**config.mk**
```make
export PLATFORM = ihp-sg13g2
export DESIGN_NAME = pc_unit
export DESIGN_NICKNAME = d
export VERILOG_FILES = /design/src/rtl/pc_pkg.sv /design/src/rtl/pc_target.sv /design/src/rtl/pc_unit.sv
export SDC_FILE = /design/constraint.sdc
export NUM_CORES = 1
export LEC_CHECK = 0
export BUFFER_PORTS_ARGS = -buffer_cell sg13g2_buf_2
export CAP_MARGIN = 20
export CORE_ASPECT_RATIO = 0.6
export CORE_MARGIN = 24
export CORE_UTILIZATION = 55
export CTS_BUF_LIST = sg13g2_buf_2 sg13g2_buf_4 sg13g2_buf_8
export DETAILED_ROUTE_END_ITERATION = 8
export MAX_ROUTING_LAYER = Metal4
export PLACE_DENSITY_LB_ADDON = 0.2
export SLEW_MARGIN = 20
export SYNTH_ARGS = -nofsm -noshare
export SYNTH_HDL_FRONTEND = slang
export SYNTH_SLANG_ARGS = --single-unit
```
**constraint.sdc**
```tcl
create_clock -name clk -period 3.69 [get_ports clk]
set_input_delay 0.738 -clock clk [delete_from_list [all_inputs] [get_ports clk]]
set_output_delay 0.738 -clock clk [all_outputs]
set_load 0.02 [all_outputs]
```
**src/rtl/pc_pkg.sv**
```systemverilog
// pc_pkg: shared types and constants for the program-counter unit
package pc_pkg;
  typedef enum logic [1:0] {SEQ = 2'd0, REL = 2'd1, ABS = 2'd2, EPC = 2'd3} pc_sel_t;
  typedef enum logic [1:0] {BOOT = 2'd0, RUN = 2'd1, HALTED = 2'd2} state_t;
  localparam int PC_STEP = 4;
endpackage

```
**src/rtl/pc_target.sv**
```systemverilog
// pc_target: combinational next-PC target select; misalign flag only with PC_MISALIGN_TRAP_EN
module pc_target
  import pc_pkg::*;
#(
  parameter int ADDRESS_WIDTH = 32,
  parameter int DATA_WIDTH    = 32
) (
  input  logic [ADDRESS_WIDTH-1:0] pc,
  input  logic [ADDRESS_WIDTH-1:0] epc,
  input  logic [DATA_WIDTH-1:0]    rs1,
  input  logic [DATA_WIDTH-1:0]    immext,
  input  pc_sel_t                  pcsrc,
  output logic [ADDRESS_WIDTH-1:0] target
`ifdef PC_MISALIGN_TRAP_EN
  , output logic                   misalign
`endif
);
  logic [ADDRESS_WIDTH-1:0] imm, rs;
  assign imm = ADDRESS_WIDTH'(immext);
  assign rs  = ADDRESS_WIDTH'(rs1);
  // select the redirect target; register-indirect jumps always clear bit 0
  always_comb
    target = pcsrc == SEQ ? pc + ADDRESS_WIDTH'(PC_STEP) :
             pcsrc == REL ? pc + imm :
             pcsrc == ABS ? (rs + imm) & ~ADDRESS_WIDTH'(1) : epc;
`ifdef PC_MISALIGN_TRAP_EN
  assign misalign = pcsrc != SEQ && target[1:0] != 2'b00;
`endif
endmodule

```
**src/rtl/pc_unit.sv**
```systemverilog
// pc_unit: fetch-stage PC register with boot delay, trap/epc, stall and halt; misalign trap via PC_MISALIGN_TRAP_EN
module pc_unit
  import pc_pkg::*;
#(
  parameter int                       ADDRESS_WIDTH = 32,
  parameter int                       DATA_WIDTH    = 32,
  parameter logic [ADDRESS_WIDTH-1:0] RESET_VECTOR  = '0,
  parameter int                       BOOT_CYCLES   = 2
) (
  input  logic                     clk,
  input  logic                     rst_n,
  input  logic                     stall,
  input  pc_sel_t                  pcsrc,
  input  logic [DATA_WIDTH-1:0]    immext,
  input  logic [DATA_WIDTH-1:0]    rs1,
  input  logic                     trap,
  input  logic [ADDRESS_WIDTH-1:0] trap_vector,
  input  logic                     halt,
  output logic [ADDRESS_WIDTH-1:0] pc,
  output logic [ADDRESS_WIDTH-1:0] pcplus4,
  output logic [ADDRESS_WIDTH-1:0] epc,
  output logic                     fetch_valid,
  output logic                     halted,
  output logic                     misaligned
);
  localparam int CW = $clog2(BOOT_CYCLES + 1);
  state_t                   state;
  logic [CW-1:0]            cnt;
  logic [ADDRESS_WIDTH-1:0] target;
`ifdef PC_MISALIGN_TRAP_EN
  logic                     mis;
`endif
  pc_target #(.ADDRESS_WIDTH(ADDRESS_WIDTH), .DATA_WIDTH(DATA_WIDTH)) u_target (
    .pc(pc), .epc(epc), .rs1(rs1), .immext(immext), .pcsrc(pcsrc), .target(target)
`ifdef PC_MISALIGN_TRAP_EN
    , .misalign(mis)
`endif
  );
  assign pcplus4     = pc + ADDRESS_WIDTH'(PC_STEP);
  assign fetch_valid = state == RUN && !stall && !halt;
  assign halted      = state == HALTED;
`ifndef PC_MISALIGN_TRAP_EN
  assign misaligned  = 1'b0;
`endif
  // boot countdown, then trap > halt > stall > target in RUN; HALTED freezes everything
  always_ff @(posedge clk or negedge rst_n)
    if (!rst_n) begin
      state <= BOOT;
      cnt   <= '0;
      pc    <= RESET_VECTOR;
      epc   <= '0;
`ifdef PC_MISALIGN_TRAP_EN
      misaligned <= 1'b0;
`endif
    end else begin
`ifdef PC_MISALIGN_TRAP_EN
      misaligned <= 1'b0;
`endif
      case (state)
        BOOT: begin
          cnt <= cnt + CW'(1);
          if (cnt == CW'(BOOT_CYCLES - 1)) state <= RUN;
        end
        RUN:
          if (trap) begin
            pc  <= trap_vector;
            epc <= pc;
          end else if (halt) state <= HALTED;
          else if (!stall) begin
`ifdef PC_MISALIGN_TRAP_EN
            if (mis) begin
              pc         <= trap_vector;
              epc        <= pc;
              misaligned <= 1'b1;
            end else
`endif
            pc <= target;
          end
        default: ;
      endcase
    end
endmodule

```
# Word-level counts from Yosys, hierarchy flattened
# Cells that the tools add are included.
totals:
  regBits: 68
  input_bits: 103
  word_cells: 38
  out_inout_bits: 99
classes:
  n_reduce_logical: 10
  n_eq_ne: 10
  n_mux: 10
  n_addsub: 4
ops:
  columns: ["op", "n"]
  rows:
  - ["32-bit two-way mux", 6]
  - ["32-bit adder", 2]
  - ["32-bit by 3-bit adder with 32-bit output, second input constant", 1]
  - ["2-bit inequality test, second input constant", 4]
  - ["2-bit by 1-bit == test with 1-bit output, second input constant", 3]
  - ["2-bit two-way mux", 3]
  - ["2-bit == test, second input constant", 2]
  - ["2-bit logical NOT", 2]
  - ["2-bit case mux with 2 select lines", 1]
  - ["4-bit AND reduction", 1]
  - ["3-bit AND reduction", 1]
  - ["2-bit by 1-bit adder with 2-bit output, second input constant", 1]
  - ["1-bit logical AND", 2]
  - ["1-bit logical NOT", 2]
  - ["2-bit by 1-bit inequality test with 1-bit output, second input constant", 1]
  - ["2-bit AND reduction", 1]
  - ["2-bit nonzero test", 1]

# Longest topological paths before layout
# Gate-level depths: netlist (run 1).
depth:
  ltp_word: 7
  ltp_mapped: 17
  mapped_depth_nobuf: 12

# Hierarchy
# A second synthesis (run 1) with hierarchy kept.
hier_totals:
  hier_cells: 1132
  area_unflattened_um2: 14677.9
by_module_without_submodules:
  columns: ["module", "area_each_um2", "seq_area_each_um2", "cells_per_inst", "instances"]
  rows:
  - ["pc_target", 8527.1, 0.0, 795, 1]
  - ["pc_unit", 6150.8, 3331.2, 337, 1]

# Worst setup path after synthesis (run 1)
# No wires, ideal clock.
synth_path:
  path_type: "flip-flop to output port"
  from: "register pc[5]"
  to: "output pcplus4[31]"
  n_path_buf: 5
  stages_incl_launch_ff: 14
  t_required_ps: 2952
  path_slack_ps: 1055
  arrival_time_ps: 1897
  cell_sequence: "dfrbpq_1 buf_2 and4_1 buf_2 nand4_1 buf_1 or4_1 buf_2 nor4_2 and2_1 and2_1 buf_4 nand4_1 xnor2_1"
synth_via:
  elab_chain_cells: 1
synth_lines:
  columns: ["item", "line_no", "rtl"]
  rows:
  - ["from (decl)", "pc_unit.sv:19", "output logic [ADDRESS_WIDTH-1:0] pc,"]
  - ["from (signal assigned)", "pc_unit.sv:66", "pc <= trap_vector;"]
  - ["from (signal assigned)", "pc_unit.sv:77", "pc <= target;"]
  - ["32-bit by 3-bit adder with 32-bit output", "pc_unit.sv:39", "assign pcplus4 = pc + ADDRESS_WIDTH'(PC_STEP);"]
  - ["to (decl)", "pc_unit.sv:20", "output logic [ADDRESS_WIDTH-1:0] pcplus4,"]
# Every way passes these cells.

# Worst setup path after layout (run 1)
layout_path:
  from: "register pc[3]"
  to: "output pcplus4[31]"
# The elaborated chain is that of the path after synthesis.

==> results of run 1 <==
==> critical path: cells and delay by family (launching register included) <==
kind,cells,cell delay [ps]
xor+xnor,1,170
simple gates,7,1660
flops,1,250
buf+inv,1,150
==> power breakdown <==
| group | internal (mW) | switching, mW |
|---|---|---|
| clock | 0.345 | 0.246 |
| combinational | 0.248 | 0.363 |
| sequential | 1.01 | 0.0235 |
| total | 1.60 | 0.632 |
==> layer usage <==
layer,part of all wire [%],wire length (um),GRT usage [%],up-vias
Metal5,0,0,-,-
Metal2,46,20000,27.8,4088
Metal3,50,21400,22.7,325
Metal4,4.1,1750,0.116,0
Metal1,-,-,-,4299
==> cell type report <==
cell class                 instances  area (um2)  share of cell area [%]
timing repair buffer             294        2500                    15.5
clock inverter                    12        65.3                   0.406
sequential                        68        3330                    20.7
inverter                          44         240                    1.49
clock buffer                      17         401                    2.49
tie                                1        7.26                  0.0451
multi-input combinational        882        9550                    59.4
==> logic make-up (layout without fill, tap and decap cells) <==
kind of cell	after synthesis	after routing	synth area share [%]
AND/OR/NAND/NOR	425	425	25.5
buffers and inverters	158	367	9.77
multiplexers	43	43	7.43
XOR/XNOR	139	139	14.1
AO/OA/AOI/OAI	275	275	19.8
flip-flops	68	68	23.3
other	1	1	0.0508
==> worst min path at each step <==
stage                    endpoint
2_1_floorplan  cnt[0]$_DFFE_PN0P_
3_3_place_gp   cnt[0]$_DFFE_PN0P_
3_5_place_dp   cnt[0]$_DFFE_PN0P_
4_1_cts        cnt[0]$_DFFE_PN0P_
5_1_grt        cnt[1]$_DFFE_PN0P_
6_report       cnt[0]$_DFFE_PN0P_
==> state kept, by name, summed over array words and instances (netlist names) <==
name   cells
epc       32
pc        32
cnt        2
state      2
==> placed cells by master, fill, tap and decap left out, types with 2 or more instances in the layout <==
master,n
nand2_1,117
a22oi_1,36
inv_1,56
buf_8,17
dfrbpq_1,68
and2_1,28
nand2_2,2
nor2b_1,7
nor4_1,9
buf_2,200
buf_1,94
mux4_1,14
a21o_1,25
and4_1,5
o21ai_1,103
or2_1,14
xnor2_1,101
nand3b_1,4
nand2b_1,11
nor3_1,34
or3_2,2
or2_2,3
nor2_1,107
nand4_1,17
a21oi_1,78
xor2_1,38
and3_1,4
mux2_1,28
nand3_1,45
a221oi_1,32
nor2_2,2
or3_1,10
==> metrics by stage <==
step | cells | hold slack (ps) | total power [mW]
4_1_cts | 1318 | 281 | 2.22
3_3_place_gp | 1289 | 268 | 1.63
2_1_floorplan | 1109 | 256 | 1.46
5_1_grt | 1318 | 295 | 2.32
3_5_place_dp | 1289 | 273 | 1.64
6_report | 1318 | 277 | 2.24
==> synth_stat cells <==
| master | count |
|---|---|
| nor2_1 | 107 |
| nand4_1 | 17 |
| and3_1 | 4 |
| a221oi_1 | 32 |
| nor4_2 | 1 |
| nor3_1 | 34 |
| nand3_1 | 45 |
| or4_2 | 1 |
| nand2_1 | 117 |
| xor2_1 | 38 |
| a22oi_1 | 36 |
| a21o_1 | 25 |
| inv_1 | 44 |
| o21ai_1 | 103 |
| or4_1 | 1 |
| nor4_1 | 9 |
| nor2_2 | 2 |
| nand2_2 | 2 |
| nor3_2 | 1 |
| nand3b_1 | 4 |
| or3_2 | 2 |
| buf_8 | 13 |
| mux2_2 | 1 |
| a21oi_2 | 1 |
| or2_1 | 14 |
| nand2b_1 | 11 |
| buf_4 | 11 |
| mux4_1 | 14 |
| buf_2 | 20 |
| dfrbpq_1 | 68 |
| and4_1 | 5 |
| mux2_1 | 28 |
| buf_1 | 70 |
| or2_2 | 3 |
| tielo | 1 |
| nor2b_1 | 7 |
| or3_1 | 10 |
| and2_1 | 28 |
| a21oi_1 | 78 |
| xnor2_1 | 101 |
==> results.json, run 1 <==
{
  "nets": 1411,
  "synth_seq_cells": 68,
  "synthTopCellsByArea": "dfrbpq_1 (23%), xnor2_1 (10%), o21ai_1 (6.5%)",
  "drive_gt1_share_pct": 17.5,
  "worstSkewPairLatency_ps": 240,
  "r2r_slack_ps": 1130,
  "grt-ovfl-total": 0,
  "cts_resized": 0,
  "synth_top_area_cell": "dfrbpq_1",
  "hold_viol": 0,
  "crit_type": "reg2out",
  "pre_cts_slack_ps": 459,
  "fin_crit_sh_pct": 87.1,
  "firstDrtPassIters": 5,
  "grt_pass1_vias": 8634,
  "antenna_found_initial": 0,
  "worstSetupEndpointType": "output pin",
  "drv_fanout": 1,
  "start_util_pct": 56.8,
  "place_area_um2": 15600,
  "ys_seq_area_share_pct": 23.3,
  "syn2layout_area_growth_pct": 12.6,
  "drt-total-wl_um": 43200,
  "finalMaxSlewViolations": 0,
  "finalCriticalPeriod_ps": 3210,
  "nFillCells": 1426,
  "fin_area_um2": 16100,
  "vias": 8712,
  "max_freq_mhz": 311,
  "die-width_um": 256,
  "core-area_um2": 25100,
  "root_buffer": "buf_8",
  "synth_top_area_share_pct": 23.3,
  "cp-endpoint": "pcplus4[31]",
  "diodes": 0,
  "clkSlewWorstSetupHoldPaths_ps": 30,
  "startpoint_type": "flop",
  "finalClockSkew_ps": 6.57,
  "hp-class": "reg2reg",
  "cts_hold_buf": 0,
  "reg2reg_depth": 12,
  "setup_slack_ps": 476,
  "postCtsSetupRepairBufs": 0,
  "critPathMaxStageDelay_ps": 320,
  "io_pins": 202,
  "crit_start": "pc[3]$_DFFE_PN0P_",
  "ys_types": 40,
  "outcome": "finished, violations left",
  "critical_path_arrival_ps": 2480,
  "drc": 0,
  "min_from": "cnt[0]$_DFFE_PN0P_",
  "routedWlPerCell_um": 32.8,
  "port_buffers": 200,
  "utilization_pct": 64.0,
  "dp_hpwl_um": 36200,
  "crit_path_max_fanout": 7,
  "cts.sinks": 68,
  "worst_pin_slew_ps": 656,
  "num_tap_cells": 0,
  "grt_pass1_wl_um": 63600,
  "ant_nets": 0,
  "pwr_density_cell_nw_per_um2": 139,
  "setup_tns_ps": 0,
  "setup_viol": 0,
  "holdPathStages": 1,
  "rows": 32,
  "rsz0062_at_grt": "false",
  "grt_usage_pct": 17.3,
  "grt_max_degree": 17,
  "r2r_start": "pc[3]$_DFFE_PN0P_",
  "syn_nets": 1212,
  "maxCapViolCount": 0,
  "synthCells": 1109,
  "worstPathRequired_ps": 2950,
  "r2r_end": "pc[30]$_DFFE_PN0P_",
  "ir_drop_mv": 2.31,
  "violations": "fanout limit",
  "gp_congestion": 0.727,
  "die-area_um2": 44300,
  "cts_tree": "done",
  "crit_chain": "and4_1, nand4_1, or4_1, nor4_2, and2_1, and2_1, nand4_1, xnor2_1, buf_2",
  "yosysWarnings": 1,
  "cts_max_level": 4,
  "die_y_um": 173,
  "drt_iter0_markers": 619,
  "clock_path_buffers": 2,
  "slew_headroom_pct": 73.8,
  "cpMaxStageDelayCell": "or4_1",
  "syn-cell-area_um2": 14300,
  "power_leakage_nw": 636,
  "numCtsBuffers": 17,
  "syn_avg_cell_area_um2": 12.9,
  "viasPerCell": 6.61
}
No activity file was read; power rests on OpenSTA's default activity.
==> inputs of run 2 (changes only) <==
- CORE_UTILIZATION: 55 -> 40
- PLACE_DENSITY: default -> 0.59
- PLACE_DENSITY_LB_ADDON: 0.2 -> default
==> results.json, run 2 (same netlist as run 1, synthesis figures left out) <==
{
  "outcome": "finished, violations left",
  "violations": "fanout limit",
  "antenna_found_initial": 0,
  "slew_headroom_pct": 76.6,
  "worst-path-stages": 9,
  "dp.cells": 1287,
  "cts.sinks": 68,
  "finalClockSkew_ps": 8.88,
  "cpMaxStageDelayCell": "or4_1",
  "critPathTopFamily": "simple AND/OR/NAND/NOR gates",
  "die-area_um2": 56800,
  "final_common_cell": "buf_2",
  "drc": 0,
  "start_util_pct": 40.8,
  "routedWlPerCell_um": 33.7,
  "num_tap_cells": 0,
  "hp-class": "reg2reg",
  "drive_gt1_share_pct": 17.6,
  "worst_pin_slew_ps": 586,
  "power_leakage_nw": 1250,
  "diodes": 0,
  "holdPathStages": 1,
  "crit_path_max_fanout": 7,
  "grt_pass1_vias": 8820,
  "clock_path_buffers": 2,
  "nets": 1409,
  "reg_top3": "epc: 32 flops, pc: 32 flops",
  "syn2layout_area_growth_pct": 12.5,
  "setup_tns_ps": 0,
  "die-width_um": 292,
  "finalCriticalPeriod_ps": 3360,
  "drt-total-wl_um": 44300,
  "firstDrtPassIters": 4,
  "die_y_um": 194,
  "ant_nets": 0,
  "crit_chain": "and4_1, nand4_1, or4_1, nor4_2, and2_1, and2_1, nand4_1, xnor2_1, buf_2",
  "final_cells": 1316,
  "vias": 8347,
  "nFillCells": 2251,
  "r2r_slack_ps": 1000,
  "cts_hold_buf": 0,
  "setup_viol": 0,
  "critical_path_arrival_ps": 2620,
  "worstSetupEndpointType": "output pin",
  "max_freq_mhz": 298,
  "clkSlewWorstSetupHoldPaths_ps": 30,
  "worstSkewPairLatency_ps": 240,
  "root_buffer": "buf_8",
  "port_buffers": 200,
  "cts_resized": 0,
  "pwr_density_cell_nw_per_um2": 139,
  "rsz0062_at_grt": "false",
  "gp_congestion": 0.685,
  "fin_crit_sh_pct": 91.0,
  "viasPerCell": 6.34,
  "grt-ovfl-total": 0,
  "numCtsBuffers": 17,
  "crit_buf_inv": 1,
  "cts_tree": "done",
  "dp_hpwl_um": 37100,
  "io_pins": 202,
  "core-area_um2": 35000,
  "power_mw": 2.24,
  "rows": 38,
  "crit_type": "reg2out",
  "grt_usage_pct": 13.8,
  "drv_fanout": 1,
  "reg2reg_depth": 12,
  "critPathMaxStageDelay_ps": 360,
  "hold_viol": 0,
  "maxCapViolCount": 0,
  "cts_max_level": 4,
  "grt_pass1_wl_um": 64500,
  "grt_max_degree": 17,
  "ir_drop_mv": 4.19,
  "startpoint_type": "flop",
  "postCtsSetupRepairBufs": 0,
  "worstPathRequired_ps": 2950,
  "final_cell_mix": "buf_2 (200), nand2_1 (117), nor2_1 (107)",
  "finalMaxSlewViolations": 0,
  "drt_iter0_markers": 489
}
## run 2: cell types whose count changed in the layout (fill, tap and decap cells not counted)
cell / change
buf_1: -2
## run 2: path summary, 6_finish.rpt
path | to | startpoint
setup / recovery | pcplus4[31] | pc[4]$_DFFE_PN0P_
hold / removal | cnt[0]$_DFFE_PN0P_ | cnt[0]$_DFFE_PN0P_
setup reg to reg | pc[30]$_DFFE_PN0P_ | pc[4]$_DFFE_PN0P_
hold reg to reg | cnt[0]$_DFFE_PN0P_ | cnt[0]$_DFFE_PN0P_
max in group asynchronous | epc[3]$_DFFE_PN0P_ | rst_n
min in group asynchronous | pc[29]$_DFFE_PN0P_ | rst_n
## run 2: worst register-to-register path: cells and delay by family, from the launching register on
kind	cells	stage delay, ps
compound gates	1	100
xor+xnor	1	160
flops	1	230
simple gates	10	2050
## run 2: per-stage QoR
step | cell area [um2] | hold WS, ps | utilization (%) | worst slack [ps]
after global routing | 16100 | 308 | 45.9 | 181
after floorplan | 14300 | 256 | - | 1050
final | 16100 | 276 | 45.9 | 334
after CTS | 16100 | 281 | 45.9 | 354
after detailed placement | 15600 | 275 | 44.6 | 395
after global placement | 15600 | 272 | 44.6 | 497
## run 2: layout make-up
type,count,area (um2),share of cell area [%]
Inverter,44,240,1.49
Clock buffer,17,401,2.49
Tie cell,1,7.26,0.0451
Multi-Input combinational cell,882,9550,59.4
Clock inverter,12,65.3,0.406
Sequential cell,68,3330,20.7
Timing Repair Buffer,292,2480,15.4
## run 2: routing by layer
layer   routed length [um]  vias to the layer above  track usage [%]
Metal1                   -                     4292                -
Metal2               20000                     3867             20.4
Metal3               23200                      188             19.4
Metal4                1090                        0            0.127
Metal5                   0                        -                -
## run 2: power by group
part / internal, mW / switching [mW]
clock: 0.345 / 0.257
sequential: 1.01 / 0.0245
combinational: 0.248 / 0.357
==> inputs of run 3 (changes only) <==
- CORE_UTILIZATION: 40 -> 58
- PLACE_DENSITY: 0.59 -> 0.82
- clock period: 3.69 -> 3.17 ns (I/O delays scaled with it)
==> results.json, run 3 (same netlist as run 1, synthesis figures left out) <==
{
  "switchingPower_uw": 735,
  "reg2reg_depth": 12,
  "setup_viol": 0,
  "hp-class": "reg2reg",
  "drt-total-wl_um": 42800,
  "crit_type": "reg2out",
  "crit_path_max_fanout": 7,
  "viasPerCell": 6.74,
  "grt_max_degree": 17,
  "routedWlPerCell_um": 32.2,
  "rsz0062_at_grt": "false",
  "antenna_found_initial": 0,
  "nets": 1423,
  "syn2layout_area_growth_pct": 13.3,
  "nFillCells": 1257,
  "finalClockSkew_ps": 5.95,
  "clkSlewWorstSetupHoldPaths_ps": 30,
  "grt_pass1_vias": 8956,
  "rows": 31,
  "holdPathStages": 1,
  "pwr_density_cell_nw_per_um2": 161,
  "cts_tree": "done",
  "die-width_um": 251,
  "clkPwrFrac_pct": 26.3,
  "diodes": 0,
  "final_cells": 1330,
  "cts.sinks": 68,
  "root_buffer": "buf_8",
  "drt_iter0_markers": 635,
  "final_common_cell": "buf_2",
  "ant_nets": 0,
  "final_cell_mix": "buf_2 (200), nand2_1 (117), nor2_1 (107)",
  "power_leakage_nw": 557,
  "firstDrtPassIters": 5,
  "hold_viol": 0,
  "p_sw_share_pct": 28.2,
  "max_freq_mhz": 332,
  "dp.cells": 1298,
  "start_util_pct": 60.2,
  "worstPathRequired_ps": 2540,
  "place_area_um2": 15700,
  "power_mw": 2.60,
  "reg_top3": "epc: 32 flops, pc: 32 flops",
  "cts_resized": 0,
  "core-area_um2": 23700,
  "pre_cts_slack_ps": 220,
  "worstSetupEndpointType": "output pin",
  "p_int_mw": 1.87,
  "clock_path_buffers": 2,
  "utilization_pct": 68.2,
  "outcome": "finished, violations left",
  "hold_slack_ps": 279,
  "fin_crit_sh_pct": 95.0,
  "gp_congestion": 0.697,
  "critical_path_arrival_ps": 2380,
  "finalMaxSlewViolations": 0,
  "vias": 8962,
  "grt_usage_pct": 17.9,
  "cts_max_level": 4,
  "drv_fanout": 1,
  "die-area_um2": 42500,
  "fin_area_um2": 16200,
  "maxCapViolCount": 0,
  "setup_tns_ps": 0,
  "num_tap_cells": 0,
  "p_seq_share_pct": 46.2,
  "io_pins": 202,
  "numCtsBuffers": 17,
  "worstSkewPairLatency_ps": 230,
  "ir_drop_mv": 3.94,
  "grt_pass1_wl_um": 63000,
  "power_frac_comb_pct": 27.5,
  "dp_hpwl_um": 35300,
  "drc": 0,
  "grt-ovfl-total": 0,
  "violations": "fanout limit",
  "finalCriticalPeriod_ps": 3010,
  "setup_slack_ps": 157,
  "startpoint_type": "flop",
  "port_buffers": 200,
  "slew_headroom_pct": 79.4,
  "die_y_um": 170,
  "drive_gt1_share_pct": 17.4,
  "worst_pin_slew_ps": 516
}
## run 3: changes by cell type in the layout (fill, tap and decap cells not counted)
cell   previous run  this run
buf_1            92       106
## run 3: final timing paths
kind,start,to,slack [ps]
min in group asynchronous,rst_n,state[1]$_DFFE_PN0P_,670
max in group asynchronous,rst_n,epc[28]$_DFFE_PN0P_,1740
max,pc[4]$_DFFE_PN0P_,pcplus4[30],160
min reg2reg,cnt[0]$_DFFE_PN0P_,cnt[0]$_DFFE_PN0P_,280
max reg2reg,pc[4]$_DFFE_PN0P_,pc[30]$_DFFE_PN0P_,670
min,cnt[0]$_DFFE_PN0P_,cnt[0]$_DFFE_PN0P_,280
## run 3: worst max-delay path, cell delays in order, from the launching register on
cell	delay [ps]
dfrbpq_1	220
and4_1	270
nand4_1	220
or4_1	330
nor4_2	220
and2_1	170
and2_1	200
nand3_1	130
xnor2_1	210
buf_2	170
## run 3: power groups by stage
stage | clock [mW] | sequential (mW) | combinational [mW]
2_1_floorplan | 0 | 1.21 | 0.487
3_3_place_gp | 0 | 1.21 | 0.680
3_5_place_dp | 0 | 1.21 | 0.697
4_1_cts | 0.685 | 1.20 | 0.701
5_1_grt | 0.720 | 1.20 | 0.773
6_report | 0.685 | 1.20 | 0.716
## run 3: layout make-up
| cell class | instances | area (um2) | share of cell area [%] |
|---|---|---|---|
| tie cells | 1 | 7.26 | 0.0448 |
| clock inverters | 12 | 65.3 | 0.404 |
| repair buffers | 306 | 2580 | 16.0 |
| flip-flops and latches | 68 | 3330 | 20.6 |
| multi-input cells | 882 | 9550 | 59.0 |
| clock buffers | 17 | 401 | 2.48 |
| inverters | 44 | 240 | 1.48 |
## run 3: what timing repair did
action	in CTS	in global routing
endpoints found under the setup margin	0	3
setup buffers	0	3
hold buffers	0	0
## run 3: routing by layer
| layer | vias to the layer above | wire length [um] | global-route usage, % |
|---|---|---|---|
| Metal2 | 4223 | 19100 | 28.3 |
| Metal5 | - | 0 | - |
| Metal3 | 417 | 21200 | 23.2 |
| Metal1 | 4322 | - | - |
| Metal4 | 0 | 2490 | 0.617 |
